`src/rtl/stream_demux_1_n.sv`:
```
// stream_demux_1_n: registered 1-to-N valid/ready stream demultiplexer.
// Each output channel owns a one-entry holding register. The target is picked
// either by in_sel (mode=0) or by an internal round-robin pointer (mode=1).
// Beats aimed at a channel index >= CHANNELS are accepted and dropped.
// Optional feature macro: DEMUX_DROP_CNT_EN adds drop_clr/drop_cnt, a
// saturating count of dropped out-of-range beats.
module stream_demux_1_n #(
  parameter int unsigned WIDTH    = 8,
  parameter int unsigned CHANNELS = 4,
  parameter int unsigned SEL_W    = 2
) (
  input  logic                      clk,
  input  logic                      rst_n,
  input  logic                      mode,
  input  logic                      in_valid,
  output logic                      in_ready,
  input  logic [WIDTH-1:0]          in_data,
  input  logic [SEL_W-1:0]          in_sel,
  output logic [CHANNELS-1:0]       out_valid,
  input  logic [CHANNELS-1:0]       out_ready,
  output logic [CHANNELS*WIDTH-1:0] out_data,
  output logic [SEL_W-1:0]          rr_ptr,
  output logic                      busy
`ifdef DEMUX_DROP_CNT_EN
  ,
  input  logic                      drop_clr,
  output logic [15:0]               drop_cnt
`endif
);

  localparam int unsigned DATA_W = CHANNELS * WIDTH;
  localparam logic [SEL_W-1:0] LAST_CH = SEL_W'(CHANNELS - 1);

  logic [SEL_W-1:0]    tgt_c;
  logic [CHANNELS-1:0] tgt_oh_c;
  logic                tgt_ok_c;
  logic                accept_c;
  logic [CHANNELS-1:0] load_c;
  logic [CHANNELS-1:0] drain_c;
  logic [CHANNELS-1:0] out_valid_nxt_c;
  logic [DATA_W-1:0]   out_data_nxt_c;
  logic [SEL_W-1:0]    rr_ptr_nxt_c;

  // Target channel: explicit select or round-robin pointer
  always_comb begin
    tgt_c = in_sel;
    if (mode) begin
      tgt_c = rr_ptr;
    end
  end

  // One-hot decode of the target; an all-zero result marks an out-of-range target
  always_comb begin
    tgt_oh_c = '0;
    for (int unsigned i = 0; i < CHANNELS; i++) begin
      if (tgt_c == SEL_W'(i)) begin
        tgt_oh_c[i] = 1'b1;
      end
    end
  end

  // Input handshake: out-of-range beats are always taken, otherwise the target must have room
  always_comb begin
    tgt_ok_c = |tgt_oh_c;
    in_ready = ~tgt_ok_c | (|(tgt_oh_c & (~out_valid | out_ready)));
    accept_c = in_valid & in_ready;
    load_c   = {CHANNELS{accept_c}} & tgt_oh_c;
    drain_c  = out_valid & out_ready;
  end

  // Next state of each holding register: load wins, a bare drain clears the lane to zero
  always_comb begin
    out_valid_nxt_c = out_valid;
    out_data_nxt_c  = out_data;
    for (int unsigned i = 0; i < CHANNELS; i++) begin
      if (load_c[i]) begin
        out_valid_nxt_c[i]                = 1'b1;
        out_data_nxt_c[i*WIDTH +: WIDTH] = in_data;
      end else if (drain_c[i]) begin
        out_valid_nxt_c[i]                = 1'b0;
        out_data_nxt_c[i*WIDTH +: WIDTH] = '0;
      end
    end
  end

  // Round-robin pointer advances only on an accepted in-range beat in mode=1
  always_comb begin
    rr_ptr_nxt_c = rr_ptr;
    if (mode && accept_c && tgt_ok_c) begin
      if (rr_ptr == LAST_CH) begin
        rr_ptr_nxt_c = '0;
      end else begin
        rr_ptr_nxt_c = rr_ptr + SEL_W'(1);
      end
    end
  end

  // Channel holding registers and round-robin pointer
  always_ff @(posedge clk or negedge rst_n) begin
    if (!rst_n) begin
      out_valid <= '0;
      out_data  <= '0;
      rr_ptr    <= '0;
    end else begin
      out_valid <= out_valid_nxt_c;
      out_data  <= out_data_nxt_c;
      rr_ptr    <= rr_ptr_nxt_c;
    end
  end

  // Activity flag is a pure function of the channel flops
  assign busy = |out_valid;

`ifdef DEMUX_DROP_CNT_EN
  localparam int unsigned CNT_W = 16;
  localparam logic [CNT_W-1:0] CNT_MAX = '1;

  logic drop_c;

  // A dropped beat is one accepted while the target is out of range
  assign drop_c = accept_c & ~tgt_ok_c;

  // Saturating drop counter; clear has priority over increment
  always_ff @(posedge clk or negedge rst_n) begin
    if (!rst_n) begin
      drop_cnt <= '0;
    end else if (drop_clr) begin
      drop_cnt <= '0;
    end else if (drop_c && (drop_cnt != CNT_MAX)) begin
      drop_cnt <= drop_cnt + CNT_W'(1);
    end
  end
`endif

endmodule

```
`config.mk`:
```
export PLATFORM = asap7
export DESIGN_NAME = stream_demux_1_n
export DESIGN_NICKNAME = d
export VERILOG_FILES = /design/src/rtl/stream_demux_1_n.sv
export SDC_FILE = /design/constraint.sdc
export NUM_CORES = 1
export LEC_CHECK = 0
export BUFFER_PORTS_ARGS = -buffer_cell BUFx2_ASAP7_75t_R
export CORE_MARGIN = 1.2
export CORE_UTILIZATION = 25
export CORNER = WC
export CTS_CLUSTER_SIZE = 16
export DETAILED_ROUTE_END_ITERATION = 10
export PLACE_DENSITY = 0.54
export SYNTH_ARGS = -nofsm -noshare
export SYNTH_HDL_FRONTEND = slang
export SYNTH_SLANG_ARGS = --single-unit
export TNS_END_PERCENT = 50
```
`constraint.sdc`:
```
# times in ps, capacitances in fF
create_clock -name clk -period 314 [get_ports clk]
set_input_delay 0 -clock clk [delete_from_list [all_inputs] [get_ports clk]]
set_output_delay 0 -clock clk [all_outputs]
set_load 2 [all_outputs]
```
* Word-level counts from Yosys, hierarchy flattened
Cells that the tools add are included.
** Operators by class
- Add/subtract/negate cells :: 1
- Equal/unequal tests :: 4
- Mux-type cells :: 22
- Bitwise logic cells :: 8
- Reductions and logical operators :: 10
** Operators by type and width (number)
- $mux 8 :: 8
- $and 4x4->4 :: 3
- $mux 1 :: 12
- $reduce_or 4->1 :: 3
- $reduce_bool 2->1 :: 4
- $eq 2x2->1 const B :: 3
- $mux 2 :: 2
- $not 4->4 :: 1
- $or 4x4->4 :: 1
- $add 2x1->2 const B :: 1
- $eq 2x1->1 const B :: 1
- $logic_and 1x1->1 :: 2
- $logic_not 2->1 :: 1
- $and 1x1->1 :: 1
- $not 1->1 :: 1
- $or 1x1->1 :: 1
** Storage, ports and cells
- Bits in registers :: 38
- Bits of input ports :: 18
- Output and inout port bits :: 40
- Logic and storage cells :: 54

* Depth between registers and ports, before layout
Gate-level depths: netlist of run 1.
- Word-level depth :: 9
- Mapped depth :: 7
- Mapped depth without buffers :: 5

* Least setup slack after synthesis of run 1
OpenSTA, ideal clock, no wires.
- Kind :: register to register
- Start :: register rr_ptr[0]
- End :: register out_data[10]
- Arrival :: 322.2 ps
- Required time :: 280.0 ps
- Path slack :: -42.2 ps
- Stages on the path, launching flop included :: 8
- Path buffers :: 2
- Period minus slack after synthesis :: 356.2 ps
- Cells stage by stage :: DFFASRHQNx1 -> INVx3 -> AND2x4 -> OA21x2 -> BUFx12f -> BUFx12f -> AND3x1 -> AO21x2
** On the way
- Word-level cells in the longest chain between the ends :: 9
- Elaborated cells between the ends (all ways) :: 18
- Classes of those cells :: eq/ne (3); mux (6); bitwise (5); reduce/logical (4)
** RTL lines
- start: declaration :: line 22 : output logic [SEL_W-1:0] rr_ptr,
- start signal: assignment :: line 107 : rr_ptr <= rr_ptr_nxt_c;
- $mux 2 (*) :: line 47 : if (mode) begin
- $eq 2x1->1, or another cell as far along :: line 56 : if (tgt_c == SEL_W'(i)) begin
- $mux 1 :: line 56
- $and 4x4->4 / $reduce_or 4->1 (equally long branches) :: line 65, 64
- $reduce_or 4->1 / $not 1->1 (equally long branches) :: line 65 : in_ready = ~tgt_ok_c | (|(tgt_oh_c & (~out_valid | out_ready)));
- $or 1x1->1 :: line 65
- $and 1x1->1 :: line 66 : accept_c = in_valid & in_ready;
- $and 4x4->4 (*) :: line 67 : load_c = {CHANNELS{accept_c}} & tgt_oh_c;
- $mux 8 / $reduce_bool 2->1 (equally long branches)
- end signal: assignment :: line 106 : out_data <= out_data_nxt_c;
- end: declaration :: line 21 : output logic [CHANNELS*WIDTH-1:0] out_data,
Mark *: on every way between the ends. The rest lies on a longest branch, timed or not.
A chain may end at the register's enable or synchronous reset.

* Final worst setup path of run 1
- Start :: register rr_ptr[1]
- End :: output in_ready
** On the way
- Word-level cells in the longest chain between the ends :: 6
- Elaborated cells between the ends (all ways) :: 14
- Classes of those cells :: eq/ne (3); mux (5); bitwise (3); reduce/logical (3)
** RTL lines
- $mux 2 (*) :: line 47
- $eq 2x1->1, or another cell as far along :: line 56
- $mux 1 :: line 56
- $and 4x4->4 / $reduce_or 4->1 (equally long branches) :: line 65, 64
- $reduce_or 4->1 / $not 1->1 (equally long branches) :: line 65
- $or 1x1->1 (*) :: line 65
- end: declaration :: line 16 : output logic in_ready,
Marked as above.

==> results of run 1 <==
[layout make-up]
class | instances | share of cell area, %
sequential | 38 | 32.9
multi-input combinational | 144 | 32.4
timing repair buffer | 107 | 19.1
tap | 80 | 5.32
inverter | 41 | 4.29
tie | 38 | 3.79
clock buffer | 7 | 2.03
clock inverter | 1 | 0.200
[cells by family (layout without fill, tap and decap cells)]
group / count (synthesis) / after routing
AO/OA/AOI/OAI: 43 / 47
flip-flops: 38 / 38
other: 1 / 38
AND/OR/NAND/NOR: 93 / 96
XOR/XNOR: 1 / 1
buffers and inverters: 48 / 156
[registers in the layout (all words and copies together), names as in the netlist]
name / cells
rr_ptr: 2
out_data: 32
out_valid: 4
[critical path: cells and delay by family, from the launching register on]
family	cells	cell delay, ps
buffers and inverters	2	48
AOI/OAI and AO/OA	1	57
DFF	1	102
and+or+nand+nor	3	133
[routing by layer]
| layer | up-vias | part of all wire (%) | track usage, % |
|---|---|---|---|
| M2 | 1391 | 43 | 12.8 |
| M1 | 984 | - | - |
| M3 | 142 | 45 | 10.2 |
| M6 | 0 | 0 | 0 |
| M5 | 0 | 3.8 | 1.58 |
| M4 | 34 | 8.0 | 1.79 |
| M7 | - | 0 | 0 |
[power by group through the flow]
stage	Clock (mW)	Sequential [mW]	Combinational [mW]
after detailed placement	0	0.212	0.286
after global routing	0.0860	0.212	0.327
final	0.0807	0.208	0.308
after floorplan	0	0.209	0.202
after CTS	0.0827	0.209	0.304
after global placement	0	0.211	0.286
[layout by cell type (no fill, tap or decap), types with 2 or more instances in the layout]
cell          n
AND2x2        5
AND2x4        3
AND3x1       35
AO21x1       11
AO21x2       23
BUFx2        94
BUFx3         6
BUFx4         5
BUFx6f        6
DFFASRHQNx1  38
INVx1        38
INVx3         3
NAND2x1       4
NAND2x2       7
NOR2x1       33
OA211x2       3
OA21x2        7
OAI21x1       2
OR2x2         3
OR4x1         2
TIEHIx1      38
[synth_stat cells (all sizes together)]
master | count | area (µm²)
AND2 | 8 | 0.816
AND3 | 36 | 3.15
AND4 | 1 | 0.102
AO21 | 34 | 3.31
AOI21 | 1 | 0.117
BUF | 7 | 1.30
DFFASRHQN | 38 | 14.4
INV | 41 | 1.88
NAND2 | 8 | 0.933
NAND3 | 1 | 0.160
NOR2 | 33 | 2.89
NOR3 | 1 | 0.292
OA21 | 3 | 0.306
OA211 | 3 | 0.350
OAI21 | 2 | 0.233
OR2 | 3 | 0.262
OR4 | 2 | 0.204
TIEHI | 1 | 0.0437
XNOR2 | 1 | 0.175
[final timing paths]
| path | start | end | slack, ps | cells past startpoint |
|---|---|---|---|---|
| setup / recovery | rr_ptr[1]$_DFFE_PN0P_ | in_ready | -107 | 6 |
| hold / removal | in_data[0] | out_data[24]$_DFFE_PN0P_ | 3 | 4 |
| setup reg to reg | rr_ptr[1]$_DFFE_PN0P_ | out_data[9]$_DFFE_PN0P_ | -44 | 6 |
| hold reg to reg | out_valid[2]$_DFFE_PN0P_ | out_valid[2]$_DFFE_PN0P_ | 113 | 2 |
| max in group asynchronous | rst_n | out_data[3]$_DFFE_PN0P_ | 255 | 5 |
| min in group asynchronous | rst_n | out_data[20]$_DFFE_PN0P_ | 21 | 5 |
[through the flow]
step / setup WS, ps / area [µm²] / total power [mW]
final: -107 / 43.8 / 0.597
after global routing: -117 / 43.8 / 0.625
after CTS: -108 / 43.0 / 0.595
after detailed placement: -38.6 / 39.4 / 0.498
after global placement: -33.1 / 39.4 / 0.497
after floorplan: -41.1 / 32.8 / 0.411
[what timing repair did]
item	in CTS	in global routing
setup buffers	4	5
pin swaps	11	6
hold buffers	23	1
gates cloned	5	2
setup endpoints to repair	38	40
gates resized for setup	5	3
hold endpoints to repair	51	5
==> out/qor.csv, run 1 <==
metric,value,unit
status,"finished, violations left",
violations,negative setup slack,
peakVddDrop,3800,µV
crit_path_max_incr_delay,102,ps
setup-tns-final,-1297,ps
core-area,120,µm²
multi_input_area,14.2,µm²
postSynthAreaPerCell,0.138,µm²
p_sw,221,µW
slew_viol_final,0,
fmax,2.38,GHz
ant_nets,0,
clockPowerShare,13.5,%
wire_per_inst,1.75,µm
fillCellCount,660,
drive_gt1_share,45.5,%
hp-class,primary input to flop,
crit_chain,INVx3 > AND2x4 > OR4x1 > OA211x2 > OR2x2 > BUFx6f,
start_util,25.9,%
cap_viol_max_count,0,
intPower,375,µW
cts_root_buf,BUFx4,
p_sw_share,37.1,%
yosysUniqueCellTypes,25,
grt-ovfl-total,0,
nets,393,
setup_viol,39,
die_w,13.5,µm
finalWorstSetupSlack,-107,ps
diodes,0,
p_leak,455,nW
grt_pass1_wl,1.25,mm
end_kind,output port,
clk_path_buf_depth,2,
drc,0,
finalClockSkew,4.11,ps
synth_area,30.9,µm²
layout_min_cycle_time,421,ps
grt_max_degree,25,
htreeDepth,2,
place_congestion,0.545,
synth-xor-area-share,0.566,%
cp_max_fo,3,
wl_m2,344,µm
syn2layout_area_growth,41.8,%
tightestPinTransition,103,ps
worstPathRequired,314,ps
clk_latency,80,ps
synthSimpleGateAreaFrac,28.5,%
synth-seq-cells,38,
hold_ws,2.67,ps
die_area,183,µm²
wl_m3,357,µm
vias,2551,
routed_wl,796,µm
regArea,14.4,µm²
synth_comb_area_leader,simple AND/OR/NAND/NOR gates,
finalCritPeriodShare,134,%
dr.pass1.iters,3,
cts_tree,built,
synth_compound_area_share,14.0,%
fin_util,36.7,%
numCtsBuffers,5,
start_kind,flop,
io_pins,58,
row_count,40,
critical_path_class,flop to output port,
grt_use_total,5.37,%
comb_power_share,51.6,%
cts_sinks,38,
dr_wl_m4,64,µm
slowest_stage,DFFASRHQNx1,
drtIter0Drc,39,
portBuffers,57,
viasPerCell,5.59,
dp_cells,408,
finalHoldViolCount,0,
rsz0062_at_grt,yes,
yosysWarnings,1,
synthCells,224,
power_density,13600,mW/mm²
instances_no_fill,456,
grt_pass1_vias,2410,
path_clk_slew,35,ps
synthAdderAreaFrac,0,%
dp.final_hpwl,568,µm
slew-limit-headroom,67.9,%
crit_arrival,421,ps
seqPwrFrac,34.9,%
seq_area_frac_synth,46.6,%
die_y,13.5,µm
(Power assumes the default switching activity.)
==> inputs of run 2 (changes only) <==
Settings changed: CORE_UTILIZATION 25 to 30, PLACE_DENSITY 0.54 to 0.61, SETUP_SLACK_MARGIN set to 15.0.
==> out/qor.csv, run 2 (synthesis results as in run 1) <==
metric,value,unit
path_clk_slew,60,ps
holdCritStartpoint,mode,
wl_m2,321,µm
cap_viol_max_count,0,
rsz0062_at_grt,yes,
finalHoldViolCount,0,
cts_sinks,38,
diodes,0,
grt_pass1_vias,2327,
die_y,12.6,µm
ant_nets,0,
final_area,44.5,µm²
mostFrequentLayoutCells,"BUFx2, INVx1, DFFASRHQNx1, TIEHIx1, AND3x1",
slowest_stage,DFFASRHQNx1,
grt_max_degree,27,
whs_endpoint,rr_ptr[1]$_DFFE_PN0P_,
dp_cells,402,
htreeDepth,2,
layout_min_cycle_time,431,ps
clk_latency,81,ps
worstPathRequired,314,ps
finalCritPeriodShare,137,%
rr_startpoint,rr_ptr[1]$_DFFE_PN0P_,
power_density,13000,mW/mm²
io_pins,58,
cp-startpoint,rr_ptr[1]$_DFFE_PN0P_,
drive_gt1_share,47.4,%
crit_arrival,431,ps
crit_path_max_incr_delay,109,ps
die_area,158,µm²
slew_viol_final,0,
r2r_slack,-51,ps
status,"finished, violations left",
instances_no_fill,464,
p_leak,467,nW
critical_path_class,flop to output port,
drc,0,
slew-limit-headroom,72.7,%
start_util,30.7,%
min_delay_path_depth,4,
end_kind,output port,
mostFrequentLayoutCell,BUFx2,
regMostFlops,out_data,
cts_tree,built,
setup_viol,40,
portBuffers,57,
peakVddDrop,4010,µV
hp-class,primary input to flop,
grt_pass1_wl,1.19,mm
top_regs,"out_data: 32 flops, out_valid: 4 flops, rr_ptr: 2 flops",
nets,407,
cts_root_buf,BUFx2,
numCtsBuffers,5,
start_kind,flop,
vias,2578,
finalWorstSetupSlack,-117,ps
r2r_cells,7,
fillCellCount,568,
place_congestion,0.538,
regArea,14.4,µm²
multi_input_area,14.2,µm²
core-area,101,µm²
wl_m3,330,µm
crit_chain,INVx3 > AND2x4 > OR4x1 > OA211x2 > OR2x2 > BUFx6f,
cp_max_fo,3,
largest_reg_flops,32,
fmax,2.32,GHz
tightestPinTransition,87.3,ps
wire_per_inst,1.62,µm
dpl_cell_area,39.2,µm²
reg2reg_to,rr_ptr[0]$_DFFE_PN0P_,
grt-ovfl-total,0,
dr_wl_m4,75,µm
violations,negative setup slack,
die_w,12.6,µm
routed_wl,753,µm
clk_path_buf_depth,2,
row_count,37,
drtIter0Drc,35,
dr.pass1.iters,4,
syn2layout_area_growth,43.8,%
grt_use_total,5.77,%
finalClockSkew,9.17,ps
dp.final_hpwl,527,µm
p_total,579,µW
viasPerCell,5.56,
==> run 2: changes by cell type in the layout (fill, tap and decap cells not counted), sizes merged <==
cell / before / now
OA21: 7 / 8
NAND2: 11 / 10
BUF: 114 / 126
INV: 42 / 44
==> run 2: layout make-up <==
class | instances | area share [%]
clock buffer | 5 | 0.820
clock inverter | 3 | 0.557
inverter | 41 | 4.23
multi-input combinational | 144 | 31.9
sequential | 38 | 32.4
tap | 74 | 4.85
tie | 38 | 3.74
timing repair buffer | 121 | 21.5
==> run 2: what timing repair did <==
action,CTS,global route
hold endpoints to repair,75,0
hold buffers,36,0
endpoints found under the setup margin,39,43
gates resized for setup,9,3
pin swaps,10,10
setup buffers,7,4
gates cloned,5,2
==> run 2: metal layers <==
metal	vias up	GRT usage (%)	part of all wire, %
M7	-	0	0
M6	0	0	0
M5	0	1.72	3.3
M4	35	1.82	10
M3	167	10.5	44
M2	1363	14.3	43
M1	1013	-	-
==> run 2: report_power, final <==
group	internal (mW)	leakage, nW	switching, mW
sequential	0.172	81.7	0.0364
clock	0.0169	8.60	0.0403
combinational	0.166	377	0.146
total	0.355	467	0.223
==> run 2: worst max-delay path by stage <==
stage / end / slack (ps) / cells after the start
floorplan: out_data[10]$_DFFE_PN0P_ / -41 / 7
detailed placement: out_data[8]$_DFFE_PN0P_ / -35 / 5
global route: in_ready / -133 / 6
finish: in_ready / -117 / 6
global placement: out_data[12]$_DFFE_PN0P_ / -31 / 5
CTS: in_ready / -115 / 6
==> run 2: critical path, delay by kind of cell, from the launching register on <==
| family | cells | cell delay [ps] |
|---|---|---|
| compound gates | 1 | 57 |
| buf+inv | 2 | 49 |
| flops | 1 | 109 |
| simple gates | 3 | 134 |
==> run 2: metrics by stage <==
stage	setup WS (ps)	hold WS (ps)	util [%]	TNS [ps]
after detailed placement	-34.9	15.6	38.9	-729
final	-117	5.48	44.1	-1385
after global placement	-30.9	16.6	38.9	-663
after CTS	-115	4.00	43.4	-1273
after global routing	-133	2.83	44.1	-1773
after floorplan	-41.1	-28.2	-	-977
==> inputs of run 3 (changes only) <==
Settings changed: CORE_MARGIN 1.2 to 1.5.
==> out/qor.csv, run 3 (synthesis results as in run 1) <==
metric,value,unit
status,"finished, violations left",
violations,negative setup slack,
min_delay_path_depth,5,
htreeDepth,2,
syn2layout_area_growth,42.6,%
wl_m3,368,µm
cts_tree,built,
numCtsBuffers,5,
layout_min_cycle_time,427,ps
peakVddDrop,3670,µV
path_clk_slew,55,ps
drive_gt1_share,46.8,%
routed_wl,796,µm
portBuffers,57,
die_area,173,µm²
top_regs,"out_data: 32 flops, out_valid: 4 flops, rr_ptr: 2 flops",
end_kind,output port,
finalClockSkew,7.35,ps
grt_max_degree,39,
crit_path_max_incr_delay,108,ps
drtIter0Drc,44,
grt_pass1_wl,1.26,mm
core-area,101,µm²
tightestPinTransition,147,ps
r2r_cells,7,
clk_path_buf_depth,2,
worstPathRequired,314,ps
place_congestion,0.522,
critical_path_class,flop to output port,
slew_viol_final,0,
hp-class,primary input to flop,
rr_startpoint,rr_ptr[1]$_DFFE_PN0P_,
wl_m2,316,µm
clk_latency,79,ps
ant_nets,0,
die_w,13.2,µm
finalWorstSetupSlack,-113,ps
cap_viol_max_count,0,
wire_per_inst,1.73,µm
diodes,0,
grt_use_total,5.51,%
p_leak,452,nW
grt_pass1_vias,2408,
finalHoldViolCount,0,
nets,402,
cts_sinks,38,
holdCritStartpoint,out_ready[3],
setup_viol,40,
slew-limit-headroom,54.0,%
crit_arrival,428,ps
dpl_cell_area,38.7,µm²
cts_root_buf,BUFx2,
drc,0,
instances_no_fill,459,
slowest_stage,DFFASRHQNx1,
grt-ovfl-total,0,
power_density,13300,mW/mm²
mostFrequentLayoutCell,BUFx2,
io_pins,58,
dr.pass1.iters,4,
fmax,2.34,GHz
dr_wl_m4,81,µm
start_kind,flop,
vias,2631,
die_y,13.2,µm
top_layer_used,M5,
cp-startpoint,rr_ptr[1]$_DFFE_PN0P_,
start_util,30.7,%
dp.final_hpwl,554,µm
finalCritPeriodShare,136,%
crit_chain,INVx3 > AND2x4 > OR4x1 > OA211x2 > OR2x2 > BUFx6f,
final_area,44.1,µm²
dp_cells,398,
rsz0062_at_grt,yes,
fillCellCount,570,
regMostFlops,out_data,
viasPerCell,5.73,
cp_max_fo,3,
mostFrequentLayoutCells,"BUFx2, INVx1, DFFASRHQNx1, TIEHIx1, AND3x1",
largest_reg_flops,32,
row_count,37,
==> run 3: changes by cell type in the layout (fill, tap and decap cells not counted), sizes merged <==
cell	delta
OA21	-2
BUF	-3
INV	-2
NAND2	+2
==> run 3: power breakdown <==
group          internal, mW  switching (mW)
registers             0.172          0.0361
clock network        0.0329          0.0379
logic                 0.159           0.149
==> run 3: path summary, 6_finish.rpt <==
check	end	slack, ps
worst min-delay path	out_valid[3]$_DFFE_PN0P_	0.9
worst max-delay path	in_ready	-113
worst max register to register	out_data[5]$_DFFE_PN0P_	-56
min in group asynchronous	out_data[13]$_DFFE_PN0P_	6
max in group asynchronous	out_data[4]$_DFFE_PN0P_	262
worst min register to register	out_valid[0]$_DFFE_PN0P_	112
==> run 3: routing by layer <==
metal / vias to the layer above / track usage, %
M1: 1001 / -
M2: 1396 / 12.9
M3: 193 / 10.4
M4: 41 / 1.96
M5: 0 / 1.71
M6: 0 / 0
M7: - / 0
==> run 3: worst max-delay path, delay by kind of cell, from the launching register on <==
family,cells,cell delay (ps)
simple gates,3,132
flops,1,108
compound gates,1,57
buf+inv,2,50
==> run 3: final cells by class <==
class                           count  area (µm²)  area share [%]
Inverter                           41        1.88            4.26
Tap cell                           74        2.16            4.89
Sequential cell                    38        14.4            32.7
Timing Repair Buffer              116        8.91            20.2
Clock buffer                        7       0.744            1.69
Tie cell                           38        1.66            3.77
Multi-Input combinational cell    144        14.3            32.3
Clock inverter                      1      0.0875           0.198
==> run 3: what timing repair did <==
item,CTS,global route
endpoints found under the setup margin,40,41
setup buffers,5,0
hold buffers,41,0
cloned,6,1
pin swaps,12,8
endpoints found under the hold margin,75,0
==> run 3: metrics by stage <==
| step | worst slack, ps | hold WS (ps) | power [mW] | utilization [%] | setup TNS (ps) |
|---|---|---|---|---|---|
| after global placement | -33.2 | 25.9 | 0.493 | 38.4 | -926 |
| after global routing | -125 | 0.228 | 0.613 | 43.7 | -2096 |
| after detailed placement | -37.8 | 25.8 | 0.495 | 38.4 | -1071 |
| final | -113 | 0.902 | 0.587 | 43.7 | -1840 |
| after CTS | -111 | 0.549 | 0.591 | 43.6 | -1652 |
| after floorplan | -41.1 | -28.2 | 0.411 | - | -977 |
